--- config.mk ---
export PLATFORM = ihp-sg13g2
export DESIGN_NAME = alu_sequencer
export DESIGN_NICKNAME = d
export VERILOG_FILES = /design/src/rtl/alu_pkg.sv /design/src/rtl/alu_iter_core.sv /design/src/rtl/alu_sequencer.sv
export SDC_FILE = /design/constraint.sdc
export NUM_CORES = 1
export LEC_CHECK = 0
export BUFFER_PORTS_ARGS = -buffer_cell sg13g2_buf_2
export CAP_MARGIN = 40
export CORE_MARGIN = 24
export CORE_UTILIZATION = 60
export DETAILED_ROUTE_END_ITERATION = 8
export HOLD_SLACK_MARGIN = 0.05
export PLACE_DENSITY = 0.79
export SKIP_LAST_GASP = 1
export SLEW_MARGIN = 20
export SYNTH_ARGS = -nofsm -noshare
export SYNTH_HDL_FRONTEND = slang
export SYNTH_SLANG_ARGS = --single-unit
--- constraint.sdc ---
create_clock -name clk -period 2.6 [get_ports clk]
set_input_delay 0.26 -clock clk [delete_from_list [all_inputs] [get_ports clk]]
set_output_delay 0.26 -clock clk [all_outputs]
set_load 0.1 [all_outputs]
--- src/rtl/alu_pkg.sv ---
// rtl/alu_pkg.sv - shared opcodes, one-hot controls and state encoding for the ALU sequencer
package alu_pkg;

  localparam logic [1:0] OP_ADD = 2'b00;
  localparam logic [1:0] OP_SUB = 2'b01;
  localparam logic [1:0] OP_MUL = 2'b10;
  localparam logic [1:0] OP_DIV = 2'b11;

  localparam logic [3:0] CTL_ADD = 4'b0001;
  localparam logic [3:0] CTL_SUB = 4'b0010;
  localparam logic [3:0] CTL_MUL = 4'b0100;
  localparam logic [3:0] CTL_DIV = 4'b1000;

  typedef enum logic [1:0] {
    IDLE = 2'b00,
    EXEC = 2'b01,
    DONE = 2'b10
  } state_t;

  function automatic logic [3:0] op_onehot(input logic [1:0] op);
    case (op)
      OP_ADD:  return CTL_ADD;
      OP_SUB:  return CTL_SUB;
      OP_MUL:  return CTL_MUL;
      default: return CTL_DIV;
    endcase
  endfunction

endpackage

--- src/rtl/alu_iter_core.sv ---
// rtl/alu_iter_core.sv - one combinational shift-add multiply or restoring-divide step
module alu_iter_core
  import alu_pkg::*;
#(
  parameter int WIDTH = 8
) (
  input  logic [2*WIDTH-1:0] acc_i,
  input  logic [WIDTH-1:0]   operand_i,
  input  logic [1:0]         op_i,
  output logic [2*WIDTH-1:0] acc_o
);

  logic [WIDTH:0] hi_sum;
  logic [WIDTH:0] rem_sh;
  logic [WIDTH:0] trial;

  // acc holds {high, low}: product/multiplier for mul, remainder/quotient for div
  always_comb begin
    hi_sum = {1'b0, acc_i[2*WIDTH-1:WIDTH]} + (acc_i[0] ? {1'b0, operand_i} : '0);
    rem_sh = {acc_i[2*WIDTH-1:WIDTH], acc_i[WIDTH-1]};
    trial  = rem_sh - {1'b0, operand_i};
    if (op_i == OP_MUL) begin
      acc_o = {hi_sum, acc_i[WIDTH-1:1]};
    end else if (trial[WIDTH]) begin
      acc_o = {rem_sh[WIDTH-1:0], acc_i[WIDTH-2:0], 1'b0};
    end else begin
      acc_o = {trial[WIDTH-1:0], acc_i[WIDTH-2:0], 1'b1};
    end
  end

endmodule

--- src/rtl/alu_sequencer.sv ---
// rtl/alu_sequencer.sv - multi-cycle add/sub/mul/div sequencer with valid/ready handshakes
module alu_sequencer
  import alu_pkg::*;
#(
  parameter int WIDTH = 8
) (
  input  logic               clk,
  input  logic               reset,
  input  logic               op_valid,
  output logic               op_ready,
  input  logic [1:0]         opcode,
  input  logic [WIDTH-1:0]   a,
  input  logic [WIDTH-1:0]   b,
  output logic               res_valid,
  input  logic               res_ready,
  output logic [2*WIDTH-1:0] result,
  output logic               div_zero,
  output logic [3:0]         active_op
);

  localparam int CW = $clog2(WIDTH + 1);

  state_t               state_q, state_d;
  logic [2*WIDTH-1:0]   acc_q, acc_d;
  logic [WIDTH-1:0]     opnd_q, opnd_d;
  logic [1:0]           op_q, op_d;
  logic [CW-1:0]        cnt_q, cnt_d;
  logic [2*WIDTH-1:0]   result_q, result_d;
  logic                 dz_q, dz_d;
  logic [3:0]           active_q, active_d;

  logic [2*WIDTH-1:0]   core_acc, core_out;
  logic [WIDTH-1:0]     core_opnd;
  logic [1:0]           core_op;
  logic [WIDTH:0]       sum_w, diff_w;

  // The accept edge performs the first iteration straight from the operands,
  // so EXEC lasts WIDTH-1 cycles and mul/div results appear WIDTH cycles after accept.
  assign core_acc  = (state_q == IDLE) ? {{WIDTH{1'b0}}, a} : acc_q;
  assign core_opnd = (state_q == IDLE) ? b : opnd_q;
  assign core_op   = (state_q == IDLE) ? opcode : op_q;

  alu_iter_core #(.WIDTH(WIDTH)) u_core (
    .acc_i     (core_acc),
    .operand_i (core_opnd),
    .op_i      (core_op),
    .acc_o     (core_out)
  );

  assign sum_w  = {1'b0, a} + {1'b0, b};
  assign diff_w = {1'b0, a} - {1'b0, b};

  always_comb begin
    state_d  = state_q;
    acc_d    = acc_q;
    opnd_d   = opnd_q;
    op_d     = op_q;
    cnt_d    = cnt_q;
    result_d = result_q;
    dz_d     = dz_q;
    active_d = active_q;
    case (state_q)
      IDLE: begin
        if (op_valid) begin
          op_d     = opcode;
          opnd_d   = b;
          cnt_d    = '0;
          dz_d     = 1'b0;
          active_d = op_onehot(opcode);
          case (opcode)
            OP_ADD: begin
              result_d = {{(WIDTH-1){1'b0}}, sum_w};
              state_d  = DONE;
            end
            OP_SUB: begin
              result_d = {{(WIDTH-1){1'b0}}, diff_w};
              state_d  = DONE;
            end
            OP_MUL: begin
              acc_d   = core_out;
              state_d = EXEC;
            end
            default: begin
              if (b == '0) begin
                result_d = {a, {WIDTH{1'b1}}};
                dz_d     = 1'b1;
                state_d  = DONE;
              end else begin
                acc_d   = core_out;
                state_d = EXEC;
              end
            end
          endcase
        end
      end
      EXEC: begin
        acc_d = core_out;
        cnt_d = cnt_q + CW'(1);
        if (cnt_q == CW'(WIDTH - 2)) begin
          result_d = core_out;
          state_d  = DONE;
        end
      end
      DONE: begin
        if (res_ready) begin
          active_d = 4'b0000;
          state_d  = IDLE;
        end
      end
      default: state_d = IDLE;
    endcase
  end

  always_ff @(posedge clk) begin
    if (reset) begin
      state_q  <= IDLE;
      acc_q    <= '0;
      opnd_q   <= '0;
      op_q     <= OP_ADD;
      cnt_q    <= '0;
      result_q <= '0;
      dz_q     <= 1'b0;
      active_q <= 4'b0000;
    end else begin
      state_q  <= state_d;
      acc_q    <= acc_d;
      opnd_q   <= opnd_d;
      op_q     <= op_d;
      cnt_q    <= cnt_d;
      result_q <= result_d;
      dz_q     <= dz_d;
      active_q <= active_d;
    end
  end

  assign op_ready  = (state_q == IDLE);
  assign res_valid = (state_q == DONE);
  assign result    = result_q;
  assign div_zero  = dz_q;
  assign active_op = active_q;

endmodule
## Yosys cells after proc, flatten, opt, wreduce, memory -nomap -nowiden

Cells that the tools add are included.

- Register bits after elaboration: 53
- Input port bits: 22
- Output and inout port bits: 23
- Logic and storage cells: 68

- Add/sub/neg operators: 5
- Eq/ne operators: 13
- Muxes and demuxes: 29
- Reductions and logical operators: 13

Operators with widths:

| kind | number |
|---|---|
| $mux W16 | 8 |
| $pmux W16 S2 | 3 |
| $pmux W16 S3 | 1 |
| $mux W8 | 2 |
| $pmux W4 S2 | 2 |
| $mux W4 | 3 |
| $pmux W4 S3 | 1 |
| $mux W2 | 5 |
| $add A8 B8 Y9 | 1 |
| $add A8 B9 Y9 | 1 |
| $sub A8 B8 Y9 | 1 |
| $sub A9 B8 Y9 | 1 |
| $logic_not A8 Y1 | 1 |
| $ne A2 B2 Y1 const B | 4 |
| $eq A2 B2 Y1 const B | 3 |
| $pmux W2 S3 | 1 |
| $reduce_and A3 Y1 | 2 |
| $reduce_and A5 Y1 | 1 |
| $add A4 B1 Y4 const B | 1 |
| $eq A2 B1 Y1 const B | 2 |
| $eq A4 B3 Y1 const B | 1 |
| $logic_not A2 Y1 | 2 |
| $ne A4 B1 Y1 const B | 1 |
| $pmux W2 S2 | 1 |
| other kinds (8) | 11 |

## Logic depth before layout (Yosys ltp)

Gate-level depths: netlist of the first run.

- Depth in word-level cells: 9
- Gate-level depth with buffers: 15
- Gate-level depth less buffers: 10

## Modules after synthesis

Synthesis of the first run repeated with hierarchy kept, for this count alone.

- Cell total of the unflattened synthesis: 717
- Area total of the unflattened synthesis: 9360.0 um^2

Modules (own cells, without submodules):

| module | instances | cells an instance | area an instance (um^2) | seq. area each (um^2) |
|---|---|---|---|---|
| alu_sequencer | 1 | 495 | 6961.6 | 2596.4 |
| alu_iter_core | 1 | 222 | 2398.4 | 0.0 |

## Worst setup path before layout of the first run

No wires, ideal clock.

- Kind: flip-flop to flip-flop
- Start: register state_q[1]
- End: register result_q[9] (netlist: result[9])
- Setup time: 0.138 ns
- Arrival time: 1.701 ns
- Required time: 2.462 ns
- Setup slack: 0.761 ns
- Stages on the path, launching flop included: 15
- Path buffers: 5
- Clock period less this slack: 1.839 ns
- Cells stage by stage: dfrbpq_1 > buf_16 > or2_1 > buf_8 > nor4_2 > a21o_2 > a221oi_1 > buf_4 > or4_1 > buf_1 > and4_1 > buf_4 > nor4_1 > a221oi_1 > a221oi_1

- Word-level cells in the longest chain between the ends: 7
- Elaborated cells on any way between the ends: 19
- Those cells by class: 2 x add/sub; 6 x eq/ne; 8 x mux; 3 x reduce/logical

Ends and longest elaborated chain:

| what | RTL line | source |
|---|---|---|
| start: declaration | alu_sequencer.sv:23 | `state_t state_q, state_d;` |
| start signal: assignment | alu_sequencer.sv:125 | `state_q <= state_d;` |
| $logic_not A2 Y1 | n/a |  |
| $mux W16 / $mux W8 (equally long branches) | alu_sequencer.sv:39, alu_sequencer.sv:40 |  |
| $sub A9 B8 Y9 / $mux W8 (equally long branches) | alu_iter_core.sv:21, alu_iter_core.sv:19 |  |
| $mux W16 / $add A8 B9 Y9 (equally long branches) | alu_iter_core.sv:24, alu_iter_core.sv:19 |  |
| $mux W16 | alu_iter_core.sv:22 | `if (op_i == OP_MUL) begin` |
| $mux W16 | alu_sequencer.sv:99 | `if (cnt_q == CW'(WIDTH - 2)) begin` |
| $pmux W16 S2 | alu_sequencer.sv:62 | `case (state_q)` |
| end signal: assignment | alu_sequencer.sv:130 | `result_q <= result_d;` |
| end: declaration | alu_sequencer.sv:28 | `logic [2*WIDTH-1:0] result_q, result_d;` |

Parallel ways exist; a longest one is shown, timed or not. The select of a mux whose other input is x is not followed.
A chain may end at the register's enable or synchronous reset.

## Final worst setup path of the first run

- Start: register state_q[0]
- End: register result_q[10] (netlist: result[10])

Same word-level chain as after synthesis.

==> impl_metrics.csv, run 1 <==
group,metric,value,unit
outcome,status,"finished clean",
worst_setup_path,crit_path_frequent_cell,"buf_1",
floorplan,n_tap_cell,0,
worst_setup_path,cp_data_arrival_time,2.47,ns
synthesis,synth_seq_cells,53,
worst_setup_path,timing.rr.start,"state_q[0]",
worst_setup_path,rr_worst_depth,14,
floorplan,io_pins,45,
clock_tree,clockBufferDepth,2,
worst_setup_path,cp.required,2.71,ns
global_route,antenna_found_initial,0,
timing,relSlewSlack,0.778,
synthesis,syn_avg_cell_area,12.8,µm²
synthesis,netlist_area,8870,µm²
min_path,hp-start,"reset",
worst_setup_path,crit_path_top_delay_cell,"nand2_1",
final_layout,synthToLayoutAreaGrowth,7.96,%
drt,wirelength,21.6,mm
drt,vias,5319,
timing,tightest_slew,0.556,ns
synthesis,synth_area_leaders,"dfrbpq_1 (29%), a21oi_1 (7.6%), nand2_1 (6.4%)",
synthesis,synth-xor-area-share,0.0638,
final_layout,fin_util,0.673,
placed_design,place_area,9430,µm²
min_path,min_path_type,"input pin to flop",
worst_setup_path,crit_chain,"or2_1 -> inv_1 -> buf_1 -> buf_1 -> and2_1 -> a22oi_1 -> nand2_1 -> buf_1 -> buf_1 -> nand2b_1 -> nand2_1 -> nor3_1 -> o21ai_1 -> o21ai_1",
timing,rsz0062_at_grt,"false",
clock_tree,clkSlewWorstSetupHoldPaths,0.06,ns
min_path,holdPathEnd,"result[9]",
synthesis,ys.flop_type,"dfrbpq_1",
final_layout,antenna-diode-count,0,
pwr,ir_worst_vdd,5.21,mV
clock_tree,cts_tree,"built",
min_path,hold_depth,2,
synthesis,synth_top_area_share,0.293,
worst_setup_path,reg2reg_setup_slack,0.24,ns
floorplan,placementRows,31,
timing,setup_viol,0,
timing,slew_violations,0,
pwr,p_leak,319,nW
timing,hold_viol,0,
worst_setup_path,setup.worst_path.end_class,"flop",
final_layout,finalInstanceArea,9570,µm²
synthesis,synth_comb_area_leader,"simple AND/OR/NAND/NOR gates",
clock_tree,clkLatencyLatePin,0.25,ns
synthesis,synth.area.mux_share,0.0465,
pwr,power_frac_clock,0.140,
drt,avgRoutedWirePerCell,27.5,µm
drt,metal4_length,2.07,mm
drt,wl_metal2,10.1,mm
floorplan,die_h,170,µm
placed_design,gp_congestion,0.520,
pwr,p_int,1.57,mW
synthesis,ys_seq_area_frac,0.293,
pwr,switchingPower,763,µW
placed_design,dp_hpwl,17.2,mm
timing,fin_crit_sh,0.908,
timing,drv_fanout,0,
placed_design,io_buffers,44,
floorplan,dieArea,28800,µm²
final_layout,post_route_cells_drive_above_1_share,0.0713,
clock_tree,cts-root-buf,"buf_4",
floorplan,fp.dieW,170,µm
drt,drtAntennaViolNets,0,
synthesis,synth_most_common_cell,"nand2_1",
drt,drc_errors,0,
synthesis,synth-simple-area-share,0.282,
job,maxCapViolCount,0,
floorplan,core,14200,µm²
timing,fin_setup_tns,0,ns
worst_setup_path,worstSetupPathType,"flop to flop",
synthesis,synth_common_cells,"nand2_1 (78), a21oi_1 (74), nor2_1 (60), o21ai_1 (60), buf_1 (58)",
drt,drtIter0Drc,555,
worst_setup_path,start_kind,"flop",
timing,fin_worst_skew,0.0135,ns
drt,dr.pass1.iters,5,
synthesis,yosys_warnings,1,
global_route,grt_start_max_net_pins,9,
clock_tree,hold_buffers,0,
clock_tree,cts-htree-levels,3,
floorplan,initial_utilization,0.623,
final_layout,nets,806,
timing,period_needed,2.36,ns
pwr,powerDensity,244,nW/µm²
synthesis,ys_types,35,
timing,fmax,0.423,GHz
worst_setup_path,cpPeakStageDelay,0.26,ns
pwr,power.total,2.34,mW
worst_setup_path,rr_endpoint,"result[10]",
pwr,swShare,0.326,
synthesis,synth_compound_area_frac,0.221,
pwr,pwr-share-comb,0.333,
clock_tree,numCtsBuffers,9,
global_route,grt_pass1_wl,33.7,mm
global_route,grt_usage,0.102,
clock_tree,postCtsSetupRepairBufs,0,
drt,dr_wl_metal3,9.30,mm
drt,viasPerCell,6.78,
global_route,gr-total-overflow,0,
worst_setup_path,cp_max_fo,8,
synthesis,yosysTopAreaCell,"dfrbpq_1",
synthesis,synthCells,693,
global_route,grt_pass1_vias,5036,
pwr,pwr-share-seq,0.527,
clock_tree,cts_resized,0,
clock_tree,numClockSinks,53,
==> layout by cell type, fill, tap and decap left out, types with 2 or more instances in the layout <==
cell type  count
nand2_1       78
a21oi_1       74
nor2_1        60
o21ai_1       60
buf_1         58
dfrbpq_1      53
tiehi         53
buf_2         44
inv_1         37
xnor2_1       28
a221oi_1      27
nor3_1        24
nand3_1       23
nor2b_1       19
and2_1        17
nand2b_1      16
a21o_1        16
xor2_1        11
a22oi_1       11
and3_1        11
or3_1         11
buf_4          9
or2_1          8
mux2_1         8
nor4_1         8
mux4_1         7
or4_1          4
nand4_1        4
nand3b_1       2
==> critical path, delay by kind of cell (launching register included) <==
kind	cells	cell delay, ns
AOI/OAI and AO/OA	3	0.30
buffers and inverters	5	0.90
DFF	1	0.23
and+or+nand+nor	6	0.80
==> layout make-up <==
type / count / area [µm²]
Fill cell: 783 / 4660
Sequential cell: 53 / 2600
Multi-Input combinational cell: 531 / 5440
Clock buffer: 9 / 131
Tie cell: 53 / 385
Clock inverter: 3 / 16.3
Timing Repair Buffer: 102 / 820
Inverter: 34 / 185
==> registers in the layout (all words and copies together) (netlist names) <==
signal	cells
acc_q	16
opnd_q	8
div_zero	1
cnt_q	4
result	16
op_q	2
state_q	2
active_op	4
==> worst max-delay path by stage <==
stage | from | to | slack [ns] | cells past startpoint
2_1_floorplan | state_q[1] | result[9] | 0.76 | 14
3_3_place_gp | b[1] | result[10] | 0.36 | 13
3_5_place_dp | b[1] | result[10] | 0.34 | 13
4_1_cts | state_q[0] | result[15] | 0.31 | 10
5_1_grt | state_q[0] | result[10] | 0.06 | 14
6_report | state_q[0] | result[10] | 0.24 | 14
==> routing by layer <==
metal | share of wire | track usage
Metal4 | 0.096 | 0.00861
Metal3 | 0.43 | 0.155
Metal2 | 0.47 | 0.255
Metal5 | 0.0052 | 0.000493
==> through the flow <==
step / hold slack (ns) / cells / setup slack, ns
2_1_floorplan: 0.276 / 745 / 0.761
3_3_place_gp: 0.285 / 773 / 0.365
3_5_place_dp: 0.284 / 773 / 0.341
4_1_cts: 0.190 / 785 / 0.315
5_1_grt: 0.187 / 785 / 0.0624
6_report: 0.207 / 785 / 0.238
==> power by group through the flow <==
| stage | Combinational, mW | Sequential (mW) | Clock [mW] |
|---|---|---|---|
| global route | 0.839 | 1.24 | 0.365 |
| detailed placement | 0.761 | 1.25 | 0 |
| floorplan | 0.497 | 1.35 | 0 |
| finish | 0.780 | 1.23 | 0.326 |
| global placement | 0.750 | 1.25 | 0 |
| CTS | 0.764 | 1.23 | 0.337 |
==> kinds of logic after synthesis <==
group | after synthesis
DFF | 53
other | 1
buffers and inverters | 108
muxes | 15
AOI/OAI and AO/OA | 190
xor gates and xnor gates | 39
and+or+nand+nor | 287
(Power assumes the default switching activity.)
==> inputs of run 2 (changes only) <==
--- a/config.mk
+++ b/config.mk
@@ -5,12 +5,11 @@
 export SDC_FILE = /design/constraint.sdc
 export NUM_CORES = 1
 export LEC_CHECK = 0
-export BUFFER_PORTS_ARGS = -buffer_cell sg13g2_buf_2
+export BUFFER_PORTS_ARGS = -buffer_cell sg13g2_buf_1
 export CAP_MARGIN = 40
 export CORE_MARGIN = 24
 export CORE_UTILIZATION = 60
 export DETAILED_ROUTE_END_ITERATION = 8
-export HOLD_SLACK_MARGIN = 0.05
 export PLACE_DENSITY = 0.79
 export SKIP_LAST_GASP = 1
 export SLEW_MARGIN = 20
==> impl_metrics.csv, run 2 (synthesized netlist as in run 1, its figures left out) <==
group,metric,value,unit
outcome,status,"finished clean",
final_layout,fin_util,0.668,
global_route,antenna_found_initial,0,
clock_tree,cts_tree,"built",
min_path,min_path_type,"input pin to flop",
global_route,grt_usage,0.102,
worst_setup_path,start_kind,"flop",
timing,fin_setup_tns,0,ns
final_layout,antenna-diode-count,0,
worst_setup_path,cpPeakStageDelay,0.33,ns
worst_setup_path,crit_chain,"or2_1 -> buf_1 -> and2_1 -> a21o_2 -> a221oi_1 -> or4_1 -> and4_1 -> nor3_1 -> o21ai_1 -> nand4_1",
drt,drtAntennaViolNets,0,
clock_tree,postCtsSetupRepairBufs,0,
clock_tree,numCtsBuffers,9,
clock_tree,cts-htree-levels,3,
floorplan,dieArea,28800,µm²
worst_setup_path,crit_path_top_delay_cell,"a221oi_1",
pwr,p_leak,330,nW
drt,viasPerCell,6.76,
placed_design,gp_congestion,0.495,
timing,fin_worst_skew,0.0100,ns
final_layout,finalInstanceArea,9510,µm²
placed_design,place_area,9360,µm²
floorplan,placementRows,31,
clock_tree,numClockSinks,53,
timing,tightest_slew,0.560,ns
worst_setup_path,reg2reg_setup_slack,0.42,ns
final_layout,multi_input_area,5440,µm²
worst_setup_path,crit_buf_inv,1,
final_layout,seqCellArea,2600,µm²
clock_tree,cts-root-buf,"buf_4",
global_route,grt_start_max_net_pins,9,
timing,drv_fanout,0,
clock_tree,clkLatencyLatePin,0.25,ns
drt,avgRoutedWirePerCell,27.1,µm
global_route,gr-total-overflow,0,
worst_setup_path,cp.required,2.69,ns
timing,period_needed,2.18,ns
timing,setup_viol,0,
worst_setup_path,worstSetupPathType,"flop to flop",
timing,slew_violations,0,
clock_tree,clockBufferDepth,2,
worst_setup_path,cp_max_fo,8,
worst_setup_path,crit_start,"state_q[0]",
floorplan,core,14200,µm²
worst_setup_path,cp_num_cells,10,
floorplan,fp.dieW,170,µm
final_layout,fill_cells,759,
timing,fmax,0.458,GHz
worst_setup_path,timing.rr.start,"state_q[0]",
min_path,hold_depth,2,
floorplan,io_pins,45,
worst_setup_path,setup.worst_path.end_class,"flop",
clock_tree,cts_resized,0,
global_route,grt_pass1_vias,5041,
floorplan,n_tap_cell,0,
worst_setup_path,rr_endpoint,"result[8]",
job,maxCapViolCount,0,
floorplan,initial_utilization,0.623,
placed_design,dp_hpwl,17.1,mm
timing,rsz0062_at_grt,"false",
pwr,powerDensity,245,nW/µm²
drt,dr.pass1.iters,5,
drt,vias,5322,
drt,wirelength,21.3,mm
final_layout,synthToLayoutAreaGrowth,7.26,%
final_layout,post_route_cells_drive_above_1_share,0.0178,
global_route,grt_pass1_wl,33.8,mm
drt,drc_errors,0,
timing,hold_viol,0,
pwr,ir_worst_vdd,5.04,mV
worst_setup_path,cp_data_arrival_time,2.28,ns
timing,fin_crit_sh,0.840,
worst_setup_path,crit_family,"simple AND/OR/NAND/NOR gates",
drt,drtIter0Drc,615,
worst_setup_path,crit_end,"result[8]",
timing,relSlewSlack,0.777,
worst_setup_path,rr_worst_depth,10,
final_layout,most-common-layout-cells,"buf_1 (102), nand2_1 (78), a21oi_1 (74)",
placed_design,io_buffers,44,
final_layout,final_common_cell,"buf_1",
placed_design,dp.cells,775,
final_layout,nets,808,
final_layout,final_cell_count_no_fill,787,
timing,timing.hold.ws,0.239,ns
clock_tree,clkSlewWorstSetupHoldPaths,0.05,ns
floorplan,die_h,170,µm
clock_tree,hold_buffers,0,
-- run 2: cell types whose count changed in the layout (fill, tap and decap cells not counted) --
cell,before,now
buf_2,44,2
buf_1,58,102
-- run 2: how the worst min path moves through the flow --
stage                             to  slack (ns)      start
final                      result[9]        0.24      reset
after global routing      result[13]        0.23      reset
after CTS                  result[9]        0.22      reset
after detailed placement   result[0]        0.29  result[0]
after global placement     opnd_q[6]        0.29  opnd_q[6]
after floorplan              op_q[1]        0.28    op_q[1]
-- run 2: metal layers --
metal   up-vias  GRT usage  wire [µm]
Metal4        5    0.00501       1810
Metal3      321      0.151       9080
Metal1     2574          -          -
Metal2     2422      0.263      10400
Metal5        -          0         38
-- run 2: area by class of cell --
cell class,count,area share
clock inverter,3,0.00172
sequential,53,0.273
multi-input combinational,531,0.572
timing repair buffer,104,0.0797
tie,53,0.0404
inverter,34,0.0195
clock buffer,9,0.0137
-- run 2: metrics by stage --
stage | setup slack, ns | total power, mW
after floorplan | 0.761 | 1.85
after global placement | 0.410 | 1.98
after detailed placement | 0.362 | 2.00
after CTS | 0.464 | 2.32
after global routing | 0.239 | 2.44
final | 0.416 | 2.33
-- run 2: power by group --
group          switching [mW]  internal, mW
clock                   0.195         0.132
sequential             0.0414          1.19
combinational           0.525         0.241
==> inputs of run 3 (changes only) <==
--- a/config.mk
+++ b/config.mk
@@ -8,9 +8,9 @@
 export BUFFER_PORTS_ARGS = -buffer_cell sg13g2_buf_1
 export CAP_MARGIN = 40
 export CORE_MARGIN = 24
-export CORE_UTILIZATION = 60
+export CORE_UTILIZATION = 56
 export DETAILED_ROUTE_END_ITERATION = 8
-export PLACE_DENSITY = 0.79
+export PLACE_DENSITY = 0.77
 export SKIP_LAST_GASP = 1
 export SLEW_MARGIN = 20
 export SYNTH_ARGS = -nofsm -noshare
==> constraint.sdc (replaced) <==
create_clock -name clk -period 1.99 [get_ports clk]
set_input_delay 0.199 -clock clk [delete_from_list [all_inputs] [get_ports clk]]
set_output_delay 0.199 -clock clk [all_outputs]
set_load 0.1 [all_outputs]
==> impl_metrics.csv, run 3 (synthesized netlist as in run 1, its figures left out) <==
group,metric,value,unit
floorplan,n_tap_cell,0,
floorplan,io_pins,45,
min_path,hold_depth,4,
floorplan,placementRows,32,
clock_tree,cts_tree,"built",
final_layout,synthToLayoutAreaGrowth,12.2,%
drt,viasPerCell,6.60,
worst_setup_path,crit_start,"state_q[0]",
pwr,powerDensity,312,nW/µm²
final_layout,post_route_cells_drive_above_1_share,0.0441,
global_route,antenna_found_initial,0,
clock_tree,clkSlewWorstSetupHoldPaths,0.06,ns
timing,fin_crit_sh,0.992,
drt,avgRoutedWirePerCell,26.6,µm
final_layout,seqCellArea,2600,µm²
timing,tightest_slew,0.441,ns
floorplan,initial_utilization,0.583,
final_layout,multi_input_area,5460,µm²
worst_setup_path,rr_worst_depth,12,
floorplan,core,15200,µm²
clock_tree,numClockSinks,53,
drt,wirelength,22.3,mm
placed_design,gp_congestion,0.534,
global_route,gr-total-overflow,0,
job,maxCapViolCount,0,
timing,drv_fanout,0,
floorplan,dieArea,30200,µm²
floorplan,die_h,174,µm
placed_design,io_buffers,44,
clock_tree,numCtsBuffers,9,
drt,drtIter0Drc,516,
clock_tree,clockBufferDepth,2,
worst_setup_path,reg2reg_setup_slack,0.02,ns
drt,drtAntennaViolNets,0,
global_route,grt_pass1_wl,34.9,mm
worst_setup_path,timing.rr.start,"state_q[0]",
timing,hold_viol,0,
final_layout,final_common_cell,"buf_1",
worst_setup_path,worstSetupPathType,"flop to flop",
pwr,ir_worst_vdd,6.24,mV
timing,fmax,0.507,GHz
final_layout,most-common-layout-cells,"buf_1 (139), nand2_1 (78), a21oi_1 (73)",
global_route,grt_pass1_vias,5307,
timing,fin_worst_skew,0.0115,ns
min_path,hp-start,"opcode[0]",
drt,drc_errors,0,
worst_setup_path,start_kind,"flop",
global_route,grt_usage,0.0980,
timing,fin_setup_tns,0,ns
min_path,min_path_type,"input pin to flop",
worst_setup_path,setup.worst_path.end_class,"flop",
floorplan,fp.dieW,174,µm
final_layout,antenna-diode-count,0,
drt,dr.pass1.iters,4,
outcome,status,"finished clean",
timing,period_needed,1.97,ns
timing,slew_violations,0,
clock_tree,clkLatencyLatePin,0.24,ns
min_path,holdPathEnd,"active_op[1]",
worst_setup_path,rr_endpoint,"acc_q[10]",
worst_setup_path,cp_max_fo,8,
placed_design,dp_hpwl,18.1,mm
drt,vias,5535,
clock_tree,cts-root-buf,"buf_4",
worst_setup_path,cp_data_arrival_time,2.07,ns
timing,relSlewSlack,0.824,
global_route,grt_start_max_net_pins,9,
final_layout,fill_cells,833,
pwr,p_leak,362,nW
worst_setup_path,cp.required,2.09,ns
clock_tree,cts-htree-levels,3,
timing,setup_viol,0,
clock_tree,hold_buffers,0,
pwr,power.total,3.11,mW
final_layout,nets,860,
## run 3: cell count changes in the layout (fill, tap and decap cells not counted), moves of 2 or more
cell / previous run / this run
buf_1: 102 / 139
buf_2: 2 / 17
dfrbpq_1: 53 / 51
dfrbpq_2: 0 / 2
nor3_1: 24 / 22
nor3_2: 0 / 2
## run 3: metrics by stage
step	cell area [µm²]	worst slack (ns)	instances	util	hold slack (ns)
6_report	9950	0.0167	839	0.654	0.242
5_1_grt	9950	-0.0580	839	0.654	0.234
4_1_cts	9840	0.0320	830	0.647	0.234
3_5_place_dp	9690	-0.0372	818	0.637	0.282
3_3_place_gp	9690	0.00107	818	0.637	0.283
2_1_floorplan	9240	0.151	745	-	0.276
## run 3: timing repair
item | 4_1_cts | 5_1_grt
resized for setup | 1 | 12
setup buffers | 0 | 9
setup endpoints to repair | 1 | 20
pin swaps | 0 | 6
hold endpoints to repair | 0 | 0
## run 3: area by class of cell
| cell class | count | share of cell area |
|---|---|---|
| inverters | 34 | 0.0188 |
| repair buffers | 156 | 0.117 |
| clock buffers | 9 | 0.0131 |
| clock inverters | 3 | 0.00164 |
| tie cells | 53 | 0.0387 |
| multi-input cells | 531 | 0.549 |
| flip-flops and latches | 53 | 0.261 |
## run 3: critical path, stage by stage, from the launching register on
cell and delay [ns]:
dfrbpq_1 0.19, or2_2 0.19, buf_1 0.10, nor4_2 0.15, a21o_2 0.13, a221oi_1 0.11, buf_1 0.10, o21ai_1 0.11
buf_2 0.13, and4_1 0.27, mux2_1 0.22, o21ai_1 0.09, o21ai_1 0.05
## run 3: power by group
group | internal (mW) | total [mW] | switching, mW
clock network | 0.172 | 0.431 | 0.259
logic | 0.354 | 1.07 | 0.719
registers | 1.56 | 1.60 | 0.0450
## run 3: how the worst max path moves through the flow
stage                       endpoint  slack, ns  depth (start not counted)
after floorplan            result[9]       0.15                         14
after global placement     result[6]      0.001                         12
after detailed placement   result[6]      -0.04                         12
after CTS                  result[7]       0.03                         12
after global routing      result[13]      -0.06                         13
final                      acc_q[10]       0.02                         12
## run 3: routing by layer
metal | track usage | vias to the layer above | wire (µm)
Metal1 | - | 2682 | -
Metal2 | 0.247 | 2523 | 10800
Metal3 | 0.148 | 326 | 9550
Metal4 | 0.00817 | 4 | 2010
Metal5 | 0 | - | 25
